### src/rtl/cmp_sched.sv
// Round-robin scheduler that shares one subtract/compare unit between two requesters.
// Grant edge -> EXEC -> DONE: done pulses in the DONE cycle; reqs are ignored while busy.
module cmp_sched #(
  parameter int WIDTH = 32
) (
  input  logic             clk,
  input  logic             rst_n,
  input  logic             req0,
  input  logic             req1,
  input  logic [WIDTH-1:0] a0,
  input  logic [WIDTH-1:0] b0,
  input  logic [WIDTH-1:0] a1,
  input  logic [WIDTH-1:0] b1,
  input  logic [2:0]       fun0,
  input  logic [2:0]       fun1,
  output logic [WIDTH-1:0] alu_a,
  output logic [WIDTH-1:0] alu_b,
  output logic [2:0]       alu_fun,
  input  logic             alu_z,
  input  logic             alu_v,
  input  logic             alu_n,
  input  logic             cmp_bit,
  output logic             done0,
  output logic             done1,
  output logic             result,
  output logic [2:0]       flags,
  output logic             busy
);

  typedef enum logic [1:0] {
    IDLE = 2'd0,
    EXEC = 2'd1,
    DONE = 2'd2
  } state_t;

  state_t           state_q, state_d;
  logic             rr_q, rr_d;
  logic             gnt_q, gnt_d;
  logic [WIDTH-1:0] alu_a_q, alu_a_d;
  logic [WIDTH-1:0] alu_b_q, alu_b_d;
  logic [2:0]       alu_fun_q, alu_fun_d;
  logic             result_q, result_d;
  logic [2:0]       flags_q, flags_d;
  logic             gnt_sel;

  // rr_q names the requester that wins a tie; it flips to the other side on every grant.
  always_comb begin
    gnt_sel   = (req0 && req1) ? rr_q : req1;
    state_d   = state_q;
    rr_d      = rr_q;
    gnt_d     = gnt_q;
    alu_a_d   = alu_a_q;
    alu_b_d   = alu_b_q;
    alu_fun_d = alu_fun_q;
    result_d  = result_q;
    flags_d   = flags_q;
    case (state_q)
      IDLE: begin
        if (req0 || req1) begin
          state_d   = EXEC;
          gnt_d     = gnt_sel;
          rr_d      = ~gnt_sel;
          alu_a_d   = gnt_sel ? a1 : a0;
          alu_b_d   = gnt_sel ? b1 : b0;
          alu_fun_d = gnt_sel ? fun1 : fun0;
        end
      end
      EXEC: begin
        state_d  = DONE;
        result_d = cmp_bit;
        flags_d  = {alu_z, alu_v, alu_n};
      end
      DONE:    state_d = IDLE;
      default: state_d = IDLE;
    endcase
  end

  always_ff @(posedge clk or negedge rst_n) begin
    if (!rst_n) begin
      state_q   <= IDLE;
      rr_q      <= 1'b0;
      gnt_q     <= 1'b0;
      alu_a_q   <= '0;
      alu_b_q   <= '0;
      alu_fun_q <= '0;
      result_q  <= 1'b0;
      flags_q   <= '0;
    end else begin
      state_q   <= state_d;
      rr_q      <= rr_d;
      gnt_q     <= gnt_d;
      alu_a_q   <= alu_a_d;
      alu_b_q   <= alu_b_d;
      alu_fun_q <= alu_fun_d;
      result_q  <= result_d;
      flags_q   <= flags_d;
    end
  end

  assign alu_a   = alu_a_q;
  assign alu_b   = alu_b_q;
  assign alu_fun = alu_fun_q;
  assign result  = result_q;
  assign flags   = flags_q;
  assign busy    = (state_q != IDLE);
  assign done0   = (state_q == DONE) && !gnt_q;
  assign done1   = (state_q == DONE) && gnt_q;

endmodule

### config.mk
export PLATFORM = ihp-sg13g2
export DESIGN_NAME = cmp_sched
export DESIGN_NICKNAME = d
export VERILOG_FILES = /design/src/rtl/cmp_sched.sv
export SDC_FILE = /design/constraint.sdc
export NUM_CORES = 1
export LEC_CHECK = 0
export BUFFER_PORTS_ARGS = -buffer_cell sg13g2_buf_2
export CAP_MARGIN = 15
export CORE_MARGIN = 24
export CORE_UTILIZATION = 42
export CTS_CLUSTER_DIAMETER = 80
export DETAILED_ROUTE_END_ITERATION = 12
export PLACE_DENSITY = 0.76
export SYNTH_ARGS = -nofsm -noshare
export SYNTH_HDL_FRONTEND = slang
export SYNTH_SLANG_ARGS = --single-unit
export TNS_END_PERCENT = 20
### constraint.sdc
create_clock -name clk -period 1.2 [get_ports clk]
set_input_delay 0.18 -clock clk [delete_from_list [all_inputs] [get_ports clk]]
set_output_delay 0.18 -clock clk [all_outputs]
set_load 0.01 [all_outputs]
* Word level (Yosys, flattened, before mapping)
Index checks and enable logic that the tools add are counted.
** Operators by class
- Equal/unequal tests :: 3
- Muxes and demuxes :: 6
- Bitwise logic cells :: 1
- Reductions and logical operators :: 8
** Operators with widths (count)
- $mux 32 :: 2
- $pmux 2 s2 :: 1
- $logic_and 1x1->1 :: 3
- $mux 3 :: 1
- $eq 2x1->1 const B :: 1
- $eq 2x2->1 const B :: 1
- $logic_not 2->1 :: 1
- $mux 2 :: 1
- $ne 2x2->1 const B :: 1
- $reduce_and 2->1 :: 1
- $reduce_bool 2->1 :: 1
- $logic_not 1->1 :: 1
- $logic_or 1x1->1 :: 1
- $mux 1 :: 1
- $not 1->1 :: 1
** Word-level totals
- Bits in registers :: 75
- Output and inout bits :: 74

* Longest topological paths before layout
Gate-level depths: netlist of the first run.
- Word-level depth :: 3
- Gate-level depth with buffers :: 7
- Mapped depth without buffers :: 4

* Worst setup path after synthesis of the first run
No wires, ideal clock.
- Kind :: flip-flop to flip-flop
- Start :: reg state_q[0]
- End :: reg alu_a_q[6], in the netlist alu_a[6]
- Library setup time :: 0.122 ns
- Arrival time :: 0.693 ns
- Data required time :: 1.078 ns
- Path slack :: 0.385 ns
- Stages on the path, launching flop included :: 7
- Clock period less this slack :: 0.815 ns
- Cell sequence :: dfrbpq_1 > nor2_2 > buf_4 > buf_8 > buf_8 > nand4_1 > nand3_1
** Between the ends
- Word-level cells in the longest chain between the ends :: 2
** RTL lines
- from (decl) :: RTL line 36 : state_t state_q, state_d;
- from (signal assigned) :: RTL line 89 : state_q <= state_d;
- $logic_not 2->1 :: RTL line 57 : case (state_q)
- $reduce_and 2->1 (no source line)
- to (signal assigned) :: RTL line 92 : alu_a_q <= alu_a_d;
- to (decl) :: RTL line 39 : logic [WIDTH-1:0] alu_a_q, alu_a_d;
No other way between the ends.
A chain may end at the register's enable or synchronous reset.

* Worst setup path in the final report of the first run
- Start :: reg state_q[0]
- End :: reg alu_a_q[15], in the netlist alu_a[15]
Same word-level chain as after synthesis.

==> results of run 1 <==
cells by family (layout without fill, tap and decap cells):
| family | count (synthesis) | in the layout | share of synthesized area, % |
|---|---|---|---|
| AO/OA/AOI/OAI | 69 | 69 | 8.65 |
| multiplexers | 4 | 4 | 1.00 |
| flip-flops | 75 | 75 | 50.8 |
| buffers and inverters | 64 | 356 | 9.67 |
| AND/OR/NAND/NOR | 211 | 211 | 29.9 |
metal layers:
layer,up-vias,GRT usage [%]
Metal5,-,0
Metal4,2,0.185
Metal3,172,15.3
Metal2,2169,23.1
Metal1,2287,-
per-stage QoR:
step / cells / worst slack [ns] / power, mW / util, % / hold slack, ns
final: 715 / 0.0809 / 11.4 / 59.1 / 0.0316
after global routing: 715 / -0.000466 / 12.1 / 59.1 / 0.00672
after CTS: 714 / 0.0214 / 11.4 / 59.0 / 0.0229
after detailed placement: 691 / 0.0996 / 9.67 / 56.3 / 0.309
after global placement: 690 / 0.149 / 9.54 / 56.3 / 0.308
after floorplan: 423 / 0.385 / 7.82 / - / 0.277
worst max-delay path, delay by kind of cell, from the launching register on:
kind          cells  cell delay (ns)
flops             1             0.20
simple gates      3             0.32
buf+inv           4             0.49
worst paths after layout:
check | startpoint | to | slack [ns] | depth (start not counted)
worst max-delay path | state_q[0] | alu_a[15] | 0.08 | 7
worst min-delay path | b1[12] | alu_b[12] | 0.03 | 3
worst max register to register | state_q[0] | alu_a[15] | 0.08 | 7
worst min register to register | flags[2] | flags[2] | 0.32 | 1
max in group asynchronous | rst_n | alu_a[12] | 0.72 | 3
min in group asynchronous | rst_n | alu_b[12] | 0.10 | 1
Yosys cell counts:
cell and n:
nor2_1 1, nand2b_2 1, buf_2 16, nor3_1 2, buf_4 9, buf_8 9
nand4_1 134, nand3_1 69, inv_2 1, mux2_1 4, buf_1 26, nand2_2 1
dfrbpq_1 75, o21ai_1 69, nor2b_1 1, inv_1 3, nor2_2 2
registers in the layout, summed over array words and instances, names as in the netlist:
register and cells:
flags 3, alu_a 32, alu_fun 3, rr_q 1, state_q 2, gnt_q 1
alu_b 32, result 1
what timing repair did:
item / CTS / global route
gates resized for setup: 4 / 6
pin swaps: 1 / 1
setup buffers: 1 / 1
hold buffers: 0 / 0
setup endpoints to repair: 1 / 22
placed cells by master, fill, tap and decap left out:
master and count:
nor2_1 1, nand2_2 1, inv_4 1, nand2b_2 1
dfrbpq_1 74, dfrbpq_2 1, buf_4 4, mux2_1 4
buf_1 80, buf_2 240, nor2_2 2, o21ai_1 69
inv_1 8, nand3_1 69, nand4_1 134, nor2b_1 1
nor3_1 2, buf_8 23
power breakdown:
part	internal [mW]	switching [mW]
sequential	5.06	0.439
clock	1.02	0.660
combinational	1.88	2.35
layout make-up:
type                            instances  area [um^2]  share of cell area, %
Timing Repair Buffer                  330         2970                   29.8
Multi-Input combinational cell        284         2860                   28.8
Clock inverter                          5         27.2                  0.273
Inverter                                4         27.2                  0.273
Clock buffer                           17          392                   3.94
Sequential cell                        75         3680                   36.9
==> flow_summary.json, run 1 <==
{
  "cts_max_path_buffers": 2,
  "drt_iter0_markers": 426,
  "gpl.final_weighted_congestion": 0.582,
  "worst_path_most_repeated_cell": "buf_1",
  "placed_cell_area_um2": 9490,
  "drv_fanout": 1,
  "dieWidth_um": 179,
  "finalSetupTns_ns": 0,
  "critical_path.cell_chain": "nor2_2 > buf_1 > buf_2 > buf_8 > buf_1 > nand4_1 > nand3_1",
  "dieArea_um2": 32100,
  "core_region_area_um2": 16800,
  "hpwl_um": 19200,
  "cellPowerDensity_nw_per_um2": 1150,
  "die_height_um": 179,
  "synth.top_cells.by_area": "dfrbpq_1 51%, nand4_1 20%, nand3_1 8.6%",
  "n_antenna_cell": 0,
  "post_synthesis_area_per_instance_um2": 17.1,
  "timing.critical_path.arrival_ns": 1.33,
  "track_usage_pct": 9.41,
  "worst_path_largest_cell_delay_ns": 0.20,
  "metal2Wirelength_um": 11500,
  "num-nets-final": 854,
  "tightestPinTransition_ns": 0.249,
  "layout-area-overhead-vs-synth_pct": 37.5,
  "place.port_buffers": 215,
  "finalInstanceArea_um2": 9950,
  "routed-via-count": 4630,
  "timing.max_slew.rel_slack_pct": 90.1,
  "ys_seq_area_share_pct": 50.8,
  "finalHoldViolCount": 0,
  "dr_wl_metal4_um": 876,
  "worstHoldPathType": "in2reg",
  "yosys.area.top_type_share_pct": 50.8,
  "h-tree-depth": 4,
  "postRouteWirelength_um": 22900,
  "timing.final.crit_share_pct": 93.3,
  "max_fo_critical_path": 8,
  "antenna_found_initial": 0,
  "tap_cells": 0,
  "synth.cell_area_um2": 7240,
  "placementRows": 34,
  "globalRoute.totalOverflow": 0,
  "cts_root_buf": "buf_4",
  "total_of_flip_flops_plus_latches_after_synthesis": 75,
  "synth.distinct_cells": 17,
  "drcViolationCount": 0,
  "status": "finished, violations left",
  "clock.fmax_mhz": 894,
  "vias_in_the_first_global_route": 4745,
  "wire_length_of_the_first_global_routing_pass_um": 33300,
  "synth_warnings": 1,
  "cts-buffers-inserted": 17,
  "insertion_delay_ns": 0.34,
  "grt_start_max_net_pins": 17,
  "violated_checks": "fanout limit",
  "crit_type": "reg2reg",
  "fraction_of_final_layout_cells_sized_beyond_drive_strength_1_pct": 38.2,
  "final.min_clock_period_ns": 1.12,
  "critPathRequiredTime_ns": 1.41,
  "leakagePower_nw": 492,
  "syn_inst": 423,
  "start_util_pct": 43.0,
  "via_per_inst": 6.48,
  "drtPass1Iterations": 4,
  "numClockSinks": 75,
  "ir_drop_v": 0.0229,
  "avgRoutedWirePerCell_um": 32.0,
  "clk_pin_slew_ns": 0.03,
  "highest_layer": "Metal5",
  "drv.max_cap_violation_count": 0,
  "ant_nets": 0,
  "finalClockSkew_ns": 0.00581,
  "timing.critical_path.slowest_stage_cell": "dfrbpq_2",
  "fill_cells": 940,
  "yosysTopAreaCell": "dfrbpq_1",
  "report.final.slew_viol_count": 0,
  "metal3WireLength_um": 10500,
  "setup_viol": 0,
  "top_level_ports": 216,
  "critical_path.startpoint_type": "flop",
  "synth_fp_nets": 565,
  "cts_tree": "built",
  "timing.critical_path.to_type": "flop"
}
No activity file was read; power rests on OpenSTA's default activity.
==> run 2, diff against run 1 <==
--- a/config.mk
+++ b/config.mk
@@ -8,10 +8,10 @@
 export BUFFER_PORTS_ARGS = -buffer_cell sg13g2_buf_2
 export CAP_MARGIN = 15
 export CORE_MARGIN = 24
-export CORE_UTILIZATION = 42
+export CORE_UTILIZATION = 35
 export CTS_CLUSTER_DIAMETER = 80
 export DETAILED_ROUTE_END_ITERATION = 12
-export PLACE_DENSITY = 0.76
+export PLACE_DENSITY = 0.66
 export SYNTH_ARGS = -nofsm -noshare
 export SYNTH_HDL_FRONTEND = slang
 export SYNTH_SLANG_ARGS = --single-unit
==> run 2 against run 1 <==
- via count shrank 1.2%
- sequential share of layout area shrank 1.5 points
- highest routed layer is now Metal4
- setup slack gained 0.011 ns
- critical path depth shrank 2
- critical endpoint is now busy
- largest power group unchanged
- critical path type is now reg2out
- the run still ends with fanout limit unresolved
- first-iteration DRC count shrank 20%
- power grew 10%
- worst hold slack gained 0.044 ns
- combinational power is essentially flat
- global-route usage shrank 1.0 points
==> flow_summary.json, run 2 (same netlist as run 1, synthesis figures left out) <==
{
  "cts_tree": "built",
  "cts_max_path_buffers": 2,
  "timing.max_slew.rel_slack_pct": 87.9,
  "drv_fanout": 1,
  "final.min_clock_period_ns": 1.11,
  "drcViolationCount": 0,
  "die_height_um": 192,
  "rsz_0062_raised_after_global_routing": "false",
  "ant_nets": 0,
  "finalClockSkew_ns": 0.00246,
  "report.final.slew_viol_count": 0,
  "worstHoldPathType": "in2reg",
  "start_util_pct": 36.1,
  "violated_checks": "fanout limit",
  "dieWidth_um": 192,
  "cts_root_buf": "buf_8",
  "final_common_cell": "buf_2",
  "fraction_of_final_layout_cells_sized_beyond_drive_strength_1_pct": 37.4,
  "most-common-layout-cells": "239 x buf_2, 134 x nand4_1, 92 x buf_1",
  "top_level_ports": 216,
  "postRouteWirelength_um": 23500,
  "routed-via-count": 4574,
  "timing.critical_path.arrival_ns": 0.93,
  "worst_slack_ns": 0.0923,
  "core_region_area_um2": 20100,
  "globalRoute.totalOverflow": 0,
  "timing.critical_path.to_type": "primary output",
  "clk_pin_slew_ns": 0.03,
  "critPathRequiredTime_ns": 1.02,
  "antenna_found_initial": 0,
  "n_antenna_cell": 0,
  "setup_viol": 0,
  "grt_start_max_net_pins": 17,
  "cellPowerDensity_nw_per_um2": 1210,
  "placementRows": 37,
  "tightestPinTransition_ns": 0.304,
  "avgRoutedWirePerCell_um": 32.3,
  "track_usage_pct": 8.41,
  "place.port_buffers": 215,
  "via_per_inst": 6.29,
  "regArea_um2": 3670,
  "fill_cells": 1175,
  "crit_type": "reg2out",
  "hpwl_um": 19600,
  "h-tree-depth": 4,
  "leakagePower_nw": 679,
  "drt_iter0_markers": 342,
  "wire_length_of_the_first_global_routing_pass_um": 34400,
  "timing.final.crit_share_pct": 92.3,
  "ir_drop_v": 0.0182,
  "finalSetupTns_ns": 0,
  "layout-area-overhead-vs-synth_pct": 43.4,
  "vias_in_the_first_global_route": 4734,
  "finalHoldViolCount": 0,
  "multiInputGateArea_um2": 2860,
  "drtPass1Iterations": 4,
  "max_fo_critical_path": 8,
  "insertion_delay_ns": 0.29,
  "num-nets-final": 866,
  "dp_worst_setup_slack_ns": 0.137,
  "cts-buffers-inserted": 17,
  "critical_path.startpoint_type": "flop",
  "status": "finished, violations left",
  "clock.fmax_mhz": 903,
  "numClockSinks": 75,
  "drv.max_cap_violation_count": 0,
  "tap_cells": 0,
  "dieArea_um2": 36800,
  "gpl.final_weighted_congestion": 0.618
}
run 2: changes by cell type in the layout (fill, tap and decap cells not counted):
cell	previous run	this run
buf_2	240	239
dfrbpq_1	74	75
buf_16	0	16
buf_4	4	6
inv_4	1	0
buf_1	80	92
dfrbpq_2	1	0
buf_8	23	6
inv_2	0	1
run 2: layout make-up:
type                       instances  share of cell area [%]
clock inverter                     5                   0.262
clock buffer                      17                    7.22
timing repair buffer             342                    29.3
inverter                           4                   0.227
multi-input combinational        284                    27.6
sequential                        75                    35.4
run 2: metal layers:
metal   share of wire (%)  wire length, um  global-route usage (%)
Metal2                 49            11500                    19.9
Metal3                 49            11400                    14.3
Metal4                2.3              543                  0.0366
Metal5                  0                0                       0
run 2: report_power, final:
part           internal [mW]  total [mW]  switching (mW)
clock                   2.00        2.85           0.841
sequential              5.07        5.51           0.443
combinational           1.87        4.25            2.37
total                   8.94        12.6            3.66
run 2: stage by stage:
stage / power [mW] / util, % / hold WS (ns) / instance area (um^2) / std cells
after floorplan: 7.82 / - / 0.277 / 7240 / 423
after global placement: 9.68 / 47.8 / 0.307 / 9590 / 704
after detailed placement: 9.77 / 47.8 / 0.309 / 9590 / 704
after CTS: 12.7 / 51.7 / 0.0607 / 10400 / 727
after global routing: 13.3 / 51.7 / 0.0580 / 10400 / 727
final: 12.6 / 51.7 / 0.0759 / 10400 / 727
run 2: timing repair:
action                                 4_1_cts  5_1_grt
endpoints found under the hold margin        0        0
pin swaps                                    1        0
gates resized for setup                      0        2
setup buffers                                1        0
setup endpoints to repair                    1        3
hold buffers                                 0        0
run 2: critical path, cell delays in order (launching register included):
cell and delay, ns:
dfrbpq_1 0.21, nor2_2 0.05, inv_2 0.03, buf_4 0.12, buf_2 0.12, buf_2 0.10
run 2: path summary, 6_finish.rpt:
| path | start | endpoint | slack [ns] | depth (start not counted) |
|---|---|---|---|---|
| setup / recovery | state_q[0] | busy | 0.09 | 5 |
| hold / removal | b1[3] | alu_b[3] | 0.08 | 3 |
| setup reg to reg | state_q[1] | alu_a[23] | 0.11 | 7 |
| hold reg to reg | alu_b[3] | alu_b[3] | 0.32 | 2 |
| max in group asynchronous | rst_n | alu_a[13] | 0.69 | 3 |
| min in group asynchronous | rst_n | alu_b[11] | 0.14 | 1 |
==> run 3, diff against run 2 <==
--- a/config.mk
+++ b/config.mk
@@ -7,11 +7,14 @@
 export LEC_CHECK = 0
 export BUFFER_PORTS_ARGS = -buffer_cell sg13g2_buf_2
 export CAP_MARGIN = 15
+export CELL_PAD_IN_SITES_DETAIL_PLACEMENT = 1
+export CELL_PAD_IN_SITES_GLOBAL_PLACEMENT = 2
 export CORE_MARGIN = 24
-export CORE_UTILIZATION = 35
+export CORE_UTILIZATION = 31
 export CTS_CLUSTER_DIAMETER = 80
 export DETAILED_ROUTE_END_ITERATION = 12
-export PLACE_DENSITY = 0.66
+export PLACE_DENSITY = 0.89
+export SETUP_SLACK_MARGIN = 0.5
 export SYNTH_ARGS = -nofsm -noshare
 export SYNTH_HDL_FRONTEND = slang
 export SYNTH_SLANG_ARGS = --single-unit
==> run 3 against run 2 <==
- the flow still finishes with violations (fanout limit)
- combinational power rose by 33%
- cell area rose by 7.6%
- first-iteration DRC count rose by 5.3%
- sequential power barely moved
==> flow_summary.json, run 3 (same netlist as run 1, synthesis figures left out) <==
{
  "cts_tree": "built",
  "numClockSinks": 75,
  "drv_fanout": 1,
  "drt_iter0_markers": 360,
  "timing.final.crit_share_pct": 90.2,
  "internal_power_mw": 10.1,
  "place.port_buffers": 215,
  "crit_type": "reg2reg",
  "num-nets-final": 862,
  "n_antenna_cell": 0,
  "path_buf_inv": 5,
  "placementRows": 39,
  "insertion_delay_ns": 0.29,
  "violated_checks": "fanout limit",
  "final_common_cell": "buf_2",
  "critical_path.cell_chain": "nor2_2 > inv_4 > buf_16 > buf_16 > buf_1 > buf_16 > o21ai_1 > nand3_1",
  "grt_start_max_net_pins": 17,
  "most-common-layout-cells": "236 x buf_2, 134 x nand4_1, 73 x dfrbpq_1",
  "cpLargestDelayFamily": "buffers and inverters",
  "timing.critical_path.to_type": "flop",
  "drtPass1Iterations": 6,
  "drcViolationCount": 0,
  "cts_hold_repair.buffers": 0,
  "report.final.slew_viol_count": 0,
  "rsz_0062_raised_after_global_routing": "true",
  "leakagePower_nw": 733,
  "max_fo_critical_path": 5,
  "setup_viol": 0,
  "routed-via-count": 4684,
  "hpwl_um": 21800,
  "multiInputGateArea_um2": 2880,
  "gpl.final_weighted_congestion": 0.588,
  "p_sw_mw": 4.05,
  "avgRoutedWirePerCell_um": 37.0,
  "seq_power_share_pct": 39.1,
  "drv.max_cap_violation_count": 0,
  "critPathRequiredTime_ns": 1.36,
  "globalRoute.totalOverflow": 0,
  "timing.critical_path.arrival_ns": 1.24,
  "tightestPinTransition_ns": 0.311,
  "timing.critical_path.slowest_stage_cell": "dfrbpq_2",
  "layout-area-overhead-vs-synth_pct": 54.2,
  "ir_drop_v": 0.0233,
  "via_per_inst": 6.39,
  "worst_path_most_repeated_cell": "buf_16",
  "clock_power_share_pct": 21.1,
  "postRouteWirelength_um": 27100,
  "cellPowerDensity_nw_per_um2": 1270,
  "timing.max_slew.rel_slack_pct": 87.6,
  "worstHoldPathType": "in2reg",
  "finalHoldViolCount": 0,
  "die_height_um": 201,
  "track_usage_pct": 8.85,
  "tap_cells": 0,
  "finalClockSkew_ns": 0.00281,
  "critical_path.startpoint_type": "flop",
  "cts-buffers-inserted": 17,
  "fill_cells": 1539,
  "power.share.switching_pct": 28.6,
  "clk_pin_slew_ns": 0.03,
  "regArea_um2": 3680,
  "cts_max_path_buffers": 2,
  "ant_nets": 0,
  "start_util_pct": 32.2,
  "worst_path_largest_cell_delay_ns": 0.20,
  "dieArea_um2": 40300,
  "top_level_ports": 216,
  "core_region_area_um2": 22500,
  "final.min_clock_period_ns": 1.08,
  "h-tree-depth": 4,
  "status": "finished, violations left",
  "finalPower_mw": 14.2,
  "clock.fmax_mhz": 924,
  "dieWidth_um": 201,
  "vias_in_the_first_global_route": 5083,
  "wire_length_of_the_first_global_routing_pass_um": 39500,
  "cts_root_buf": "buf_8",
  "comb_power_share_pct": 39.8,
  "antenna_found_initial": 0,
  "finalSetupTns_ns": 0,
  "fraction_of_final_layout_cells_sized_beyond_drive_strength_1_pct": 42.3
}
## run 3: changes by cell type in the layout (fill, tap and decap cells not counted), sizes merged
cell / before / now
buf: 359 / 365
## run 3: path summary, 6_finish.rpt
kind / startpoint / end / slack [ns] / cells after the start
worst max-delay path: state_q[0] / alu_a[6] / 0.12 / 8
worst min-delay path: alu_z / flags[2] / 0.08 / 2
worst max register to register: state_q[0] / alu_a[6] / 0.12 / 8
worst min register to register: alu_b[23] / alu_b[23] / 0.32 / 2
max in group asynchronous: rst_n / alu_a[26] / 0.65 / 3
min in group asynchronous: rst_n / alu_b[20] / 0.15 / 1
## run 3: metal layers
layer	up-vias	routed length [um]	track usage, %
Metal1	2321	-	-
Metal2	2253	14200	21.8
Metal3	108	12200	14.1
Metal4	2	698	0.388
Metal5	-	6	0
## run 3: per-stage QoR
stage	instances	area, um^2	hold slack [ns]	setup WS (ns)	util, %
4_1_cts	730	11000	0.0597	0.128	48.8
3_3_place_gp	690	9780	0.304	0.168	43.5
2_1_floorplan	423	7390	0.277	0.432	-
3_5_place_dp	691	9790	0.309	0.105	43.5
6_report	733	11200	0.0797	0.117	49.6
5_1_grt	733	11200	0.0622	0.0621	49.6
## run 3: power by group through the flow
stage	registers [mW]	clock network, mW	logic, mW
2_1_floorplan	5.66	0	2.35
6_report	5.53	2.99	5.64
4_1_cts	5.53	3.03	5.29
5_1_grt	5.62	3.15	6.11
3_3_place_gp	5.52	0	4.48
3_5_place_dp	5.55	0	4.62
## run 3: what timing repair did
action / CTS / global route
pin swaps: 16 / 27
setup buffers: 7 / 3
resized for setup: 31 / 18
endpoints found under the setup margin: 149 / 149
## run 3: final cells by class
class | instances | area share (%)
inverter | 4 | 0.244
clock inverter | 5 | 0.244
clock buffer | 27 | 7.36
multi-input combinational | 284 | 25.8
sequential | 75 | 32.9
timing repair buffer | 338 | 33.4
